### config.mk
export PLATFORM = asap7
export DESIGN_NAME = hazard_stall_ctrl_flat
export DESIGN_NICKNAME = d
export VERILOG_FILES = /design/src/rtl/hazard_stall_ctrl_if.sv /design/src/rtl/hazard_stall_ctrl.sv /design/src/flat_wrapper.sv
export SDC_FILE = /design/constraint.sdc
export NUM_CORES = 1
export LEC_CHECK = 0
export ABC_AREA = 1
export BUFFER_PORTS_ARGS = -buffer_cell BUFx4_ASAP7_75t_R
export CORE_AREA = 1.5 1.5 8.4 15.4
export CORNER = TC
export CTS_CLUSTER_SIZE = 20
export DETAILED_ROUTE_END_ITERATION = 10
export DIE_AREA = 0 0 9.9 16.9
export PLACE_DENSITY = 0.77
export SYNTH_ARGS = -nofsm -noshare
export SYNTH_HDL_FRONTEND = slang
export SYNTH_SLANG_ARGS = --single-unit
### constraint.sdc
# times in ps, capacitances in fF
create_clock -name clk -period 330 [get_ports clk]
set_clock_uncertainty 5 [all_clocks]
set_input_delay 16.5 -clock clk [delete_from_list [all_inputs] [get_ports clk]]
set_output_delay 16.5 -clock clk [all_outputs]
set_load 1 [all_outputs]
### src/rtl/hazard_stall_ctrl_if.sv
// Stage-control bundle between the hazard controller and the pipeline:
// hazard sources in, per-stage enables and flush/bubble controls out.
interface hazard_stall_ctrl_if;
  logic [6:0] id_opcode;
  logic [4:0] id_rs1;
  logic [4:0] id_rs2;
  logic [4:0] ex_rd;
  logic       ex_is_load;
  logic       ex_reg_write;
  logic       ex_redirect;
  logic       mem_req;
  logic       mem_ready;
  logic       pc_en;
  logic       ifid_en;
  logic       ifid_flush;
  logic       idex_en;
  logic       idex_bubble;
  logic       exmem_en;
  logic       memwb_en;

  modport master (
    output id_opcode, id_rs1, id_rs2,
    output ex_rd, ex_is_load, ex_reg_write, ex_redirect,
    output mem_req, mem_ready,
    input  pc_en, ifid_en, ifid_flush,
    input  idex_en, idex_bubble, exmem_en, memwb_en
  );

  modport slave (
    input  id_opcode, id_rs1, id_rs2,
    input  ex_rd, ex_is_load, ex_reg_write, ex_redirect,
    input  mem_req, mem_ready,
    output pc_en, ifid_en, ifid_flush,
    output idex_en, idex_bubble, exmem_en, memwb_en
  );
endinterface

### src/rtl/hazard_stall_ctrl.sv
// Pipeline sequencing: load-use stalls, redirect flushes, memory waits,
// plus a saturating stall counter and a sticky memory-timeout flag.
module hazard_stall_ctrl #(
  parameter int CNT_W    = 32,
  parameter int MAX_WAIT = 15
) (
  input  logic               clk,
  input  logic               rst,
  hazard_stall_ctrl_if.slave hif,
  output logic [CNT_W-1:0]   stall_count,
  output logic               mem_timeout,
  output logic [1:0]         state_o
);

  typedef enum logic [1:0] {
    RUN      = 2'b00,
    LU_STALL = 2'b01,
    MEM_WAIT = 2'b10
  } state_t;

  localparam logic [7:0] WAIT_LAST = 8'(MAX_WAIT - 1);

  state_t           state_q, state_d;
  logic [7:0]       wait_q, wait_d;
  logic             mem_timeout_q, mem_timeout_d;
  logic [CNT_W-1:0] stall_count_q, stall_count_d;

  logic rs1_used, rs2_used;
  logic load_use, mem_stall;

  always_comb begin
    rs1_used = 1'b0;
    rs2_used = 1'b0;
    unique case (hif.id_opcode)
      7'b1100111: rs1_used = 1'b1;
      7'b0000011: rs1_used = 1'b1;
      7'b0100011: rs1_used = 1'b1;
      7'b0010011: rs1_used = 1'b1;
      7'b0110011: begin
        rs1_used = 1'b1;
        rs2_used = 1'b1;
      end
      7'b1100011: begin
        rs1_used = 1'b1;
        rs2_used = 1'b1;
      end
      default: ;
    endcase
  end

  assign load_use = hif.ex_is_load & hif.ex_reg_write
                  & (hif.ex_rd != 5'd0)
                  & ((rs1_used & (hif.id_rs1 == hif.ex_rd))
                   | (rs2_used & (hif.id_rs2 == hif.ex_rd)));

  assign mem_stall = hif.mem_req & ~hif.mem_ready;

  always_comb begin
    hif.pc_en       = 1'b1;
    hif.ifid_en     = 1'b1;
    hif.ifid_flush  = 1'b0;
    hif.idex_en     = 1'b1;
    hif.idex_bubble = 1'b0;
    hif.exmem_en    = 1'b1;
    hif.memwb_en    = 1'b1;
    state_d         = RUN;
    if (rst) begin
      hif.pc_en       = 1'b0;
      hif.ifid_flush  = 1'b1;
      hif.idex_bubble = 1'b1;
    end else if (mem_stall) begin
      hif.pc_en    = 1'b0;
      hif.ifid_en  = 1'b0;
      hif.idex_en  = 1'b0;
      hif.exmem_en = 1'b0;
      hif.memwb_en = 1'b0;
      state_d      = MEM_WAIT;
    end else if (hif.ex_redirect) begin
      hif.ifid_flush  = 1'b1;
      hif.idex_bubble = 1'b1;
    end else if (load_use && state_q != LU_STALL) begin
      // MEM_WAIT releasing on mem_ready evaluates like RUN
      hif.pc_en       = 1'b0;
      hif.ifid_en     = 1'b0;
      hif.idex_bubble = 1'b1;
      state_d         = LU_STALL;
    end
  end

  always_comb begin
    wait_d        = 8'd0;
    mem_timeout_d = mem_timeout_q;
    stall_count_d = stall_count_q;
    if (rst) begin
      mem_timeout_d = 1'b0;
      stall_count_d = '0;
    end else begin
      if (state_q == MEM_WAIT && mem_stall) begin
        wait_d = (wait_q == 8'hFF) ? wait_q : wait_q + 8'd1;
        if (wait_q == WAIT_LAST)
          mem_timeout_d = 1'b1;
      end
      if (!hif.pc_en && stall_count_q != '1)
        stall_count_d = stall_count_q + 1'b1;
    end
  end

  always_ff @(posedge clk) begin
    state_q       <= state_d;
    wait_q        <= wait_d;
    mem_timeout_q <= mem_timeout_d;
    stall_count_q <= stall_count_d;
  end

  assign stall_count = stall_count_q;
  assign mem_timeout = mem_timeout_q;
  assign state_o     = state_q;

endmodule
### src/flat_wrapper.sv
// flat-port wrapper written by rule: the top's interface ports become plain ports
module hazard_stall_ctrl_flat 
#(
  parameter int CNT_W    = 32,
  parameter int MAX_WAIT = 15
)
  (clk, rst, stall_count, mem_timeout, state_o, hif_id_opcode, hif_id_rs1, hif_id_rs2, hif_ex_rd, hif_ex_is_load, hif_ex_reg_write, hif_ex_redirect, hif_mem_req, hif_mem_ready, hif_pc_en, hif_ifid_en, hif_ifid_flush, hif_idex_en, hif_idex_bubble, hif_exmem_en, hif_memwb_en);
  hazard_stall_ctrl_if hif_i ();
  input  logic clk;
  input  logic rst;
  output logic [CNT_W-1:0] stall_count;
  output logic mem_timeout;
  output logic [1:0] state_o;
  input wire logic [$bits(hif_i.id_opcode)-1:0] hif_id_opcode;
  input wire logic [$bits(hif_i.id_rs1)-1:0] hif_id_rs1;
  input wire logic [$bits(hif_i.id_rs2)-1:0] hif_id_rs2;
  input wire logic [$bits(hif_i.ex_rd)-1:0] hif_ex_rd;
  input wire logic [$bits(hif_i.ex_is_load)-1:0] hif_ex_is_load;
  input wire logic [$bits(hif_i.ex_reg_write)-1:0] hif_ex_reg_write;
  input wire logic [$bits(hif_i.ex_redirect)-1:0] hif_ex_redirect;
  input wire logic [$bits(hif_i.mem_req)-1:0] hif_mem_req;
  input wire logic [$bits(hif_i.mem_ready)-1:0] hif_mem_ready;
  output wire logic [$bits(hif_i.pc_en)-1:0] hif_pc_en;
  output wire logic [$bits(hif_i.ifid_en)-1:0] hif_ifid_en;
  output wire logic [$bits(hif_i.ifid_flush)-1:0] hif_ifid_flush;
  output wire logic [$bits(hif_i.idex_en)-1:0] hif_idex_en;
  output wire logic [$bits(hif_i.idex_bubble)-1:0] hif_idex_bubble;
  output wire logic [$bits(hif_i.exmem_en)-1:0] hif_exmem_en;
  output wire logic [$bits(hif_i.memwb_en)-1:0] hif_memwb_en;
  assign hif_i.id_opcode = hif_id_opcode;
  assign hif_i.id_rs1 = hif_id_rs1;
  assign hif_i.id_rs2 = hif_id_rs2;
  assign hif_i.ex_rd = hif_ex_rd;
  assign hif_i.ex_is_load = hif_ex_is_load;
  assign hif_i.ex_reg_write = hif_ex_reg_write;
  assign hif_i.ex_redirect = hif_ex_redirect;
  assign hif_i.mem_req = hif_mem_req;
  assign hif_i.mem_ready = hif_mem_ready;
  assign hif_pc_en = hif_i.pc_en;
  assign hif_ifid_en = hif_i.ifid_en;
  assign hif_ifid_flush = hif_i.ifid_flush;
  assign hif_idex_en = hif_i.idex_en;
  assign hif_idex_bubble = hif_i.idex_bubble;
  assign hif_exmem_en = hif_i.exmem_en;
  assign hif_memwb_en = hif_i.memwb_en;
  hazard_stall_ctrl #(.CNT_W(CNT_W), .MAX_WAIT(MAX_WAIT)) u_core (.clk(clk), .rst(rst), .hif(hif_i), .stall_count(stall_count), .mem_timeout(mem_timeout), .state_o(state_o));
endmodule
==> results of run 1 <==
[layout by cell type (no fill, tap or decap), types with 2 or more instances in the layout]
cell,n
NOR2x1,39
AND2x2,14
NOR2x2,12
BUFx3,17
INVx2,2
BUFx2,5
DFFHQNx1,42
NOR3x1,3
BUFx4,75
NOR3x2,2
NAND2x2,2
AOI21x1,30
NAND3x2,2
NAND2x1,42
XNOR2x2,5
OR4x1,5
AND4x1,2
AO21x1,2
BUFx6f,2
NAND3x1,18
AND2x4,9
OA21x2,9
AND3x1,17
XOR2x2,25
OR2x2,5
OR3x1,4
OAI21x1,18
INVx1,61
[registers in the layout (all words and copies together), names as in the netlist]
signal              cells
u_core.stall_count     32
u_core.wait_q           8
u_core.state_o          2
u_core.mem_timeout      1
[path summary, 6_finish.rpt]
| path | start | endpoint | slack (ps) |
|---|---|---|---|
| worst max register to register | u_core.stall_count[2]$_SDFFE_PP0P_ | u_core.stall_count[1]$_SDFFE_PP0P_ | 7 |
| worst max-delay path | u_core.stall_count[2]$_SDFFE_PP0P_ | u_core.stall_count[1]$_SDFFE_PP0P_ | 7 |
| worst min register to register | u_core.wait_q[3]$_SDFFE_PP0N_ | u_core.wait_q[3]$_SDFFE_PP0N_ | 49 |
| worst min-delay path | rst | u_core.stall_count[12]$_SDFFE_PP0P_ | 4 |
[worst register-to-register path, delay by kind of cell (launching register included)]
kind | cells | stage delay (ps)
buffers and inverters | 1 | 30
DFF | 1 | 66
and+or+nand+nor | 9 | 213
[area by class of cell]
cell class	count	area, um2
fillers	524	34.77
well taps	102	2.974
clock inverters	1	0.07290
multi-input cells	268	31.10
clock buffers	7	0.6561
repair buffers	94	9.521
inverters	63	2.785
flip-flops and latches	43	12.55
[layer usage]
layer  share of wire  track usage
M2              0.37       0.1223
M3              0.49       0.1307
M4              0.11      0.03425
M5             0.036      0.01956
M6                 0            0
M7                 0            0
[stage by stage]
step | instances | cell area [um2] | total power (W) | worst slack (ps)
global route | 578 | 59.66 | 0.0003445 | -2.439
detailed placement | 560 | 57.90 | 0.0002545 | 7.547
global placement | 560 | 57.90 | 0.0002536 | 11.77
finish | 578 | 59.66 | 0.0003339 | 6.957
CTS | 571 | 58.84 | 0.0003350 | 5.560
floorplan | 386 | 47.44 | 0.0002281 | -18.05
[power breakdown]
part / switching, W / internal, W / total, W
logic: 0.0000413 / 0.0000441 / 0.0000854
registers: 0.00000487 / 0.000159 / 0.000164
clock network: 0.0000500 / 0.0000347 / 0.0000847
total: 0.0000961 / 0.000238 / 0.000334
[repair_timing]
action / 4_1_cts / 5_1_grt
setup endpoints to repair: 0 / 23
gates resized for setup: 0 / 3
endpoints found under the hold margin: 17 / 0
setup buffers: 0 / 7
hold buffers: 3 / 0
[cells by family (layout without fill, tap and decap cells)]
logic type,count (synthesis),in the layout,synth area share
xor+xnor,30,30,0.1026
compound gates,62,62,0.1515
simple gates,176,176,0.3981
flops,43,43,0.2675
buf+inv,75,165,0.08025
==> results.sh, run 1 <==
export IMPL_finalSetupViolCount=0
export IMPL_final_period_utilization=0.9789
export IMPL_cts_made_buffers=5
export IMPL_syn_nets=415
export IMPL_cp_end_kind="flip-flop"
export IMPL_critical_path_class="reg -> reg"
export IMPL_synthFlopType="DFFHQNx1"
export IMPL_ys_seq_area_frac=0.2675
export IMPL_hold_depth=3
export IMPL_grt_overflow=0
export IMPL_worst_ir_drop_vdd_mv=1.938
export IMPL_reg2reg_depth=10
export IMPL_async_reset_ff_frac=0
export IMPL_finalHoldViolCount=0
export IMPL_report_final_slew_viol_count=0
export IMPL_cp_cell_sequence="NOR2x1 -> NAND2x2 -> NOR3x2 -> NAND3x2 -> NOR3x2 -> NAND3x2 -> NAND2x2 -> BUFx6f -> AND2x2 -> NOR2x2"
export IMPL_grt_usage=0.06301
export IMPL_synth_seq_cells=43
export IMPL_status="complete, no violations"
export IMPL_fin_nets=504
export IMPL_drive_gt1_frac=0.4013
export IMPL_drt_initial_drc_count=32
export IMPL_wl_m3_um=409
export IMPL_synth_cells=386
export IMPL_synth_commonest_cells="INVx1, DFFHQNx1, NAND2x1"
export IMPL_post_dp_hpwl_um=685.3
export IMPL_rows=51
export IMPL_crit_cells=10
export IMPL_yosys_warnings=1
export IMPL_antennaDiodeCount=0
export IMPL_die_area_um2=167.3
export IMPL_viasPerCell=5.519
export IMPL_cp_start_kind="flip-flop"
export IMPL_cp_top_family="simple AND/OR/NAND/NOR gates"
export IMPL_routed_wirelength_um=835
export IMPL_path_buf_inv=1
export IMPL_holdWs_ps=3.877
export IMPL_rsz0062_at_grt="true"
export IMPL_avgSynthCellArea_um2=0.1214
export IMPL_gp_congestion=0.5389
export IMPL_netlist_area_um2=46.88
export IMPL_synth_top_area_cell="DFFHQNx1"
export IMPL_vias=3190
export IMPL_io_buffers=70
export IMPL_powerDensity_nw_per_um2=5597
export IMPL_drtPass1Iterations=3
export IMPL_grt_start_max_net_pins=20
export IMPL_grt_pass1_vias=3200
export IMPL_postLayoutCoreUtil=0.6318
export IMPL_wl_m2_um=307
export IMPL_grt_pass1_wl_um=1391
export IMPL_ios=71
export IMPL_drc_errors=0
export IMPL_synth_distinct_cells=29
export IMPL_cp_slowest_stage_delay_ps=66
export IMPL_syn2layout_area_growth_pct=27.28
export IMPL_tns_ps=0
export IMPL_max_freq_mhz=3096
export IMPL_drtAntennaViolNets=0
export IMPL_maxSlewHeadroom=0.7353
export IMPL_worst_slew_pin_slew_ps=84.71
export IMPL_ctsLongestPathBuffers=2
export IMPL_synth_most_common_cell="INVx1"
export IMPL_max_cap_violations=0
export IMPL_core_area_um2=94.43
export IMPL_cts_tree="built"
export IMPL_m4_length_um=88
export IMPL_fin_crit_ps=323.0
export IMPL_clock_sinks=43
export IMPL_die_w_um=9.900
export IMPL_worstPathArrival_ps=365
export IMPL_cts_root_buf="BUFx4"
export IMPL_start_util=0.4964
export IMPL_cts_htree_levels=2
export IMPL_die_h_um=16.90
export IMPL_hold_path_class="in -> reg"
export IMPL_clkSlewWorstSetupHoldPaths_ps=25
export IMPL_synthTopCellsByArea="DFFHQNx1, XOR2x2, NAND2x1"
export IMPL_cpMaxStageDelayCell="DFFHQNx1"
export IMPL_p_leak_nw=55.21
export IMPL_yosysTopAreaCellShare=0.2675
export IMPL_crit_path_max_fanout=16
export IMPL_insertion_delay_ps=57
export IMPL_cp_required_ps=372
export IMPL_wire_per_inst_um=1.445
Power figures use the tool's default switching activity.
==> inputs of run 2 (changes only) <==
- clock period: 330 -> 280 ps (I/O delays scaled with it)
==> results.sh, run 2 (same netlist as run 1, synthesis figures left out) <==
export IMPL_viasPerCell=5.494
export IMPL_reg2reg_depth=9
export IMPL_finalSetupViolCount=30
export IMPL_worstHoldEndpoint="u_core.state_o[0]$_SDFF_PP0_"
export IMPL_final_period_utilization=1.061
export IMPL_clock_sinks=43
export IMPL_p_leak_nw=69.26
export IMPL_worst_ir_drop_vdd_mv=2.788
export IMPL_cts_htree_levels=2
export IMPL_dp_cells=605
export IMPL_core_area_um2=94.43
export IMPL_report_final_slew_viol_count=0
export IMPL_worstPathArrival_ps=335
export IMPL_io_buffers=70
export IMPL_die_w_um=9.900
export IMPL_n_fill_cell=457
export IMPL_drt_initial_drc_count=23
export IMPL_fin_crit_ps=297.0
export IMPL_cp_end_kind="flip-flop"
export IMPL_status="finished with violations"
export IMPL_largest_register_ff_count=32
export IMPL_clkSlewWorstSetupHoldPaths_ps=26
export IMPL_grt_pass1_vias=3523
export IMPL_cp_start_kind="flip-flop"
export IMPL_worstReg2RegStart="u_core.stall_count[19]$_SDFFE_PP0P_"
export IMPL_maxSlewHeadroom=0.7470
export IMPL_fin_nets=559
export IMPL_antennaDiodeCount=0
export IMPL_post_dp_hpwl_um=716.9
export IMPL_reg2reg_slack_ps=-17
export IMPL_routed_wirelength_um=944
export IMPL_grt_usage=0.07166
export IMPL_rows=51
export IMPL_total_power_w=0.0004220
export IMPL_drtPass1Iterations=4
export IMPL_powerDensity_nw_per_um2=6286
export IMPL_die_h_um=16.90
export IMPL_drive_gt1_frac=0.4953
export IMPL_worst_slew_pin_slew_ps=80.94
export IMPL_max_freq_mhz=3367
export IMPL_crit_path_max_fanout=17
export IMPL_min_from="hif_ex_redirect"
export IMPL_critical_path_class="reg -> reg"
export IMPL_die_area_um2=167.3
export IMPL_ios=71
export IMPL_syn2layout_area_growth_pct=43.20
export IMPL_grt_pass1_wl_um=1566
export IMPL_max_cap_violations=0
export IMPL_final_cells=633
export IMPL_wl_m2_um=346
export IMPL_wl_m3_um=483
export IMPL_hold_path_class="in -> reg"
export IMPL_insertion_delay_ps=57
export IMPL_r2r_end="u_core.stall_count[6]$_SDFFE_PP0P_"
export IMPL_gp_congestion=0.5358
export IMPL_cts_root_buf="BUFx4"
export IMPL_drtAntennaViolNets=0
export IMPL_rsz0062_at_grt="true"
export IMPL_cp_required_ps=318
export IMPL_cts_tree="built"
export IMPL_violations="setup timing"
export IMPL_final_common_cell="BUFx4"
export IMPL_dp_slack_ps=-24.32
export IMPL_routed_top_layer="M5"
export IMPL_hold_depth=4
export IMPL_drc_errors=0
export IMPL_wire_per_inst_um=1.491
export IMPL_vias=3478
export IMPL_finalHoldViolCount=0
export IMPL_m4_length_um=88
export IMPL_final_cell_mix="BUFx4, BUFx3, INVx1"
export IMPL_finalWorstSetupSlack_ps=-16.96
export IMPL_ctsLongestPathBuffers=2
export IMPL_start_util=0.4964
export IMPL_grt_start_max_net_pins=18
export IMPL_cts_made_buffers=5
export IMPL_postLayoutCoreUtil=0.7108
export IMPL_grt_overflow=0
run 2: what timing repair did:
action | CTS | global route
gates cloned | 4 | 0
setup endpoints to repair | 33 | 33
pin swaps | 7 | 5
setup buffers | 9 | 6
gates resized for setup | 33 | 10
endpoints found under the hold margin | 3 | 0
hold buffers | 3 | 0
run 2: worst max-delay path by stage:
| stage | startpoint | end | cells after the start |
|---|---|---|---|
| 2_1_floorplan | u_core.stall_count[0]$_SDFFE_PP0P_ | u_core.stall_count[8]$_SDFFE_PP0P_ | 10 |
| 4_1_cts | u_core.stall_count[3]$_SDFFE_PP0P_ | u_core.stall_count[22]$_SDFFE_PP0P_ | 12 |
| 3_3_place_gp | u_core.stall_count[1]$_SDFFE_PP0P_ | u_core.stall_count[1]$_SDFFE_PP0P_ | 10 |
| 5_1_grt | u_core.state_o[0]$_SDFF_PP0_ | u_core.stall_count[6]$_SDFFE_PP0P_ | 12 |
| 3_5_place_dp | u_core.stall_count[2]$_SDFFE_PP0P_ | u_core.stall_count[1]$_SDFFE_PP0P_ | 10 |
| 6_report | u_core.stall_count[19]$_SDFFE_PP0P_ | u_core.stall_count[6]$_SDFFE_PP0P_ | 9 |
run 2: where the power goes:
group / switching (W) / internal (W)
Combinational: 0.0000555 / 0.0000651
Clock: 0.0000606 / 0.0000490
Sequential: 0.00000443 / 0.000187
Total: 0.000121 / 0.000301
run 2: final cells by class:
type                       count  area, um2  area share
timing repair buffer         149      15.50      0.2309
multi-input combinational    268      32.46      0.4835
clock buffer                   8     0.8165     0.01216
tap                          102      2.974     0.04431
inverter                      63      2.814     0.04192
sequential                    43      12.57      0.1872
run 2: metrics by stage:
| stage | cell area, um2 | hold slack, ps | TNS [ps] |
|---|---|---|---|
| floorplan | 47.44 | 23.29 | -1720 |
| global placement | 61.95 | 47.91 | -453.4 |
| detailed placement | 61.95 | 48.66 | -574.6 |
| CTS | 66.03 | 0.7014 | -339.1 |
| global route | 67.13 | 2.284 | -698.8 |
| finish | 67.13 | 2.470 | -301.9 |
run 2: critical path, cell delays in order (launching register included):
cell and delay (ps):
DFFHQNx1 59, OR4x1 48, OR2x2 34, NOR3x2 20
NAND3x2 16, NAND2x2 18, BUFx6f 29, BUFx3 26
NAND2x1 10, AOI21x1 12
run 2: routing by layer:
layer | up-vias | GRT usage
M2 | 1827 | 0.1463
M6 | 0 | 0
M4 | 28 | 0.03063
M5 | 0 | 0.01932
M7 | - | 0
M3 | 137 | 0.1510
M1 | 1486 | -
==> inputs of run 3 (changes only) <==
- RECOVER_POWER: unset -> 100
- SKIP_LAST_GASP: unset -> 1
==> results.sh, run 3 (same netlist as run 1, synthesis figures left out) <==
export IMPL_status="finished with violations"
export IMPL_violations="setup timing"
export IMPL_worst_ir_drop_vdd_mv=2.698
export IMPL_max_freq_mhz=3374
export IMPL_finalWorstSetupSlack_ps=-16.34
export IMPL_grt_pass1_vias=3522
export IMPL_maxSlewHeadroom=0.7605
export IMPL_cts_tree="built"
export IMPL_final_area_um2=66.41
export IMPL_finalHoldViolCount=0
export IMPL_reg2reg_depth=11
export IMPL_drt_initial_drc_count=34
export IMPL_worst_slew_pin_slew_ps=76.64
export IMPL_routed_top_layer="M5"
export IMPL_start_util=0.4964
export IMPL_critical_path_class="reg -> reg"
export IMPL_finalSetupViolCount=29
export IMPL_cts_htree_levels=2
export IMPL_wl_m2_um=342
export IMPL_cts_root_buf="BUFx4"
export IMPL_powerDensity_nw_per_um2=6347
export IMPL_rsz0062_at_grt="true"
export IMPL_core_area_um2=94.43
export IMPL_worstPathArrival_ps=338
export IMPL_postLayoutCoreUtil=0.7033
export IMPL_antennaDiodeCount=0
export IMPL_gp_congestion=0.5358
export IMPL_syn2layout_area_growth_pct=41.68
export IMPL_grt_pass1_wl_um=1564
export IMPL_die_w_um=9.900
export IMPL_worstReg2RegStart="u_core.stall_count[2]$_SDFFE_PP0P_"
export IMPL_cts_made_buffers=5
export IMPL_cp_required_ps=322
export IMPL_min_from="hif_ex_redirect"
export IMPL_grt_overflow=0
export IMPL_routed_wirelength_um=929
export IMPL_max_cap_violations=0
export IMPL_ios=71
export IMPL_hold_path_class="in -> reg"
export IMPL_report_final_slew_viol_count=0
export IMPL_reg2reg_slack_ps=-16
export IMPL_grt_start_max_net_pins=18
export IMPL_fin_crit_ps=296.3
export IMPL_drtAntennaViolNets=0
export IMPL_largest_register_ff_count=32
export IMPL_r2r_end="u_core.stall_count[1]$_SDFFE_PP0P_"
export IMPL_final_cell_mix="BUFx4, INVx1, BUFx3"
export IMPL_final_period_utilization=1.058
export IMPL_die_h_um=16.90
export IMPL_dp_slack_ps=-24.32
export IMPL_clock_sinks=43
export IMPL_rows=51
export IMPL_fin_nets=559
export IMPL_worstHoldEndpoint="u_core.state_o[0]$_SDFF_PP0_"
export IMPL_wl_m3_um=466
export IMPL_final_common_cell="BUFx4"
export IMPL_insertion_delay_ps=57
export IMPL_place_area_um2=61.95
export IMPL_total_power_w=0.0004215
export IMPL_grt_usage=0.07153
export IMPL_m4_length_um=93
export IMPL_clkSlewWorstSetupHoldPaths_ps=25
export IMPL_post_dp_hpwl_um=716.9
export IMPL_viasPerCell=5.485
export IMPL_wire_per_inst_um=1.468
export IMPL_ctsLongestPathBuffers=2
export IMPL_cp_end_kind="flip-flop"
export IMPL_io_buffers=70
export IMPL_holdWs_ps=2.170
export IMPL_crit_path_max_fanout=6
export IMPL_vias=3472
export IMPL_hold_depth=4
export IMPL_die_area_um2=167.3
export IMPL_drc_errors=0
export IMPL_drtPass1Iterations=4
export IMPL_cp_start_kind="flip-flop"
export IMPL_p_leak_nw=68.35
export IMPL_drive_gt1_frac=0.4840
==> run 3: repair_timing <==
| action | 4_1_cts | 5_1_grt |
|---|---|---|
| endpoints found under the hold margin | 3 | 0 |
| pin swaps | 6 | 1 |
| endpoints found under the setup margin | 33 | 33 |
| gates resized for setup | 30 | 5 |
| hold buffers | 3 | 0 |
| setup buffers | 9 | 6 |
| gates cloned | 4 | 0 |
==> run 3: metrics by stage <==
stage / instances / setup TNS, ps
after floorplan: 386 / -1720
after global placement: 605 / -453.4
after detailed placement: 605 / -574.6
after CTS: 629 / -347.7
after global routing: 633 / -673.0
final: 633 / -269.2
==> run 3: area by class of cell <==
class	count	area (um2)
clock buffers	8	0.8165
flip-flops and latches	43	12.57
fillers	469	28.02
well taps	102	2.974
repair buffers	149	15.51
multi-input cells	268	31.74
inverters	63	2.799
==> run 3: layer usage <==
| layer | vias up | global-route usage |
|---|---|---|
| M1 | 1490 | - |
| M7 | - | 0 |
| M5 | 0 | 0.01932 |
| M4 | 30 | 0.03063 |
| M2 | 1800 | 0.1458 |
| M6 | 0 | 0 |
| M3 | 152 | 0.1508 |
==> run 3: critical path, cell delays in order, from the launching register on <==
cell      delay [ps]
DFFHQNx1          60
NOR2x1            24
NAND2x2           21
NOR3x2            18
NAND3x2           23
NOR3x2            21
NAND3x2           20
NAND2x2           14
BUFx6f            25
BUFx12f           21
AND2x2            22
NOR2x2            10
==> run 3: worst max-delay path by stage <==
stage          depth (start not counted)                                from                                 end  slack [ps]
3_5_place_dp                          10  u_core.stall_count[2]$_SDFFE_PP0P_  u_core.stall_count[1]$_SDFFE_PP0P_         -24
6_report                              11  u_core.stall_count[2]$_SDFFE_PP0P_  u_core.stall_count[1]$_SDFFE_PP0P_         -16
4_1_cts                               10        u_core.state_o[0]$_SDFF_PP0_                         hif_ifid_en         -16
3_3_place_gp                          10  u_core.stall_count[1]$_SDFFE_PP0P_  u_core.stall_count[1]$_SDFFE_PP0P_         -20
5_1_grt                               11  u_core.stall_count[3]$_SDFFE_PP0P_  u_core.stall_count[1]$_SDFFE_PP0P_         -28
2_1_floorplan                         10  u_core.stall_count[0]$_SDFFE_PP0P_  u_core.stall_count[8]$_SDFFE_PP0P_         -68
==> run 3: power by group <==
group	switching, W	internal (W)	leakage [nW]
logic	0.0000547	0.0000651	57.8
clock network	0.0000610	0.0000490	0.938
registers	0.00000441	0.000187	9.62
total	0.000120	0.000301	68.3
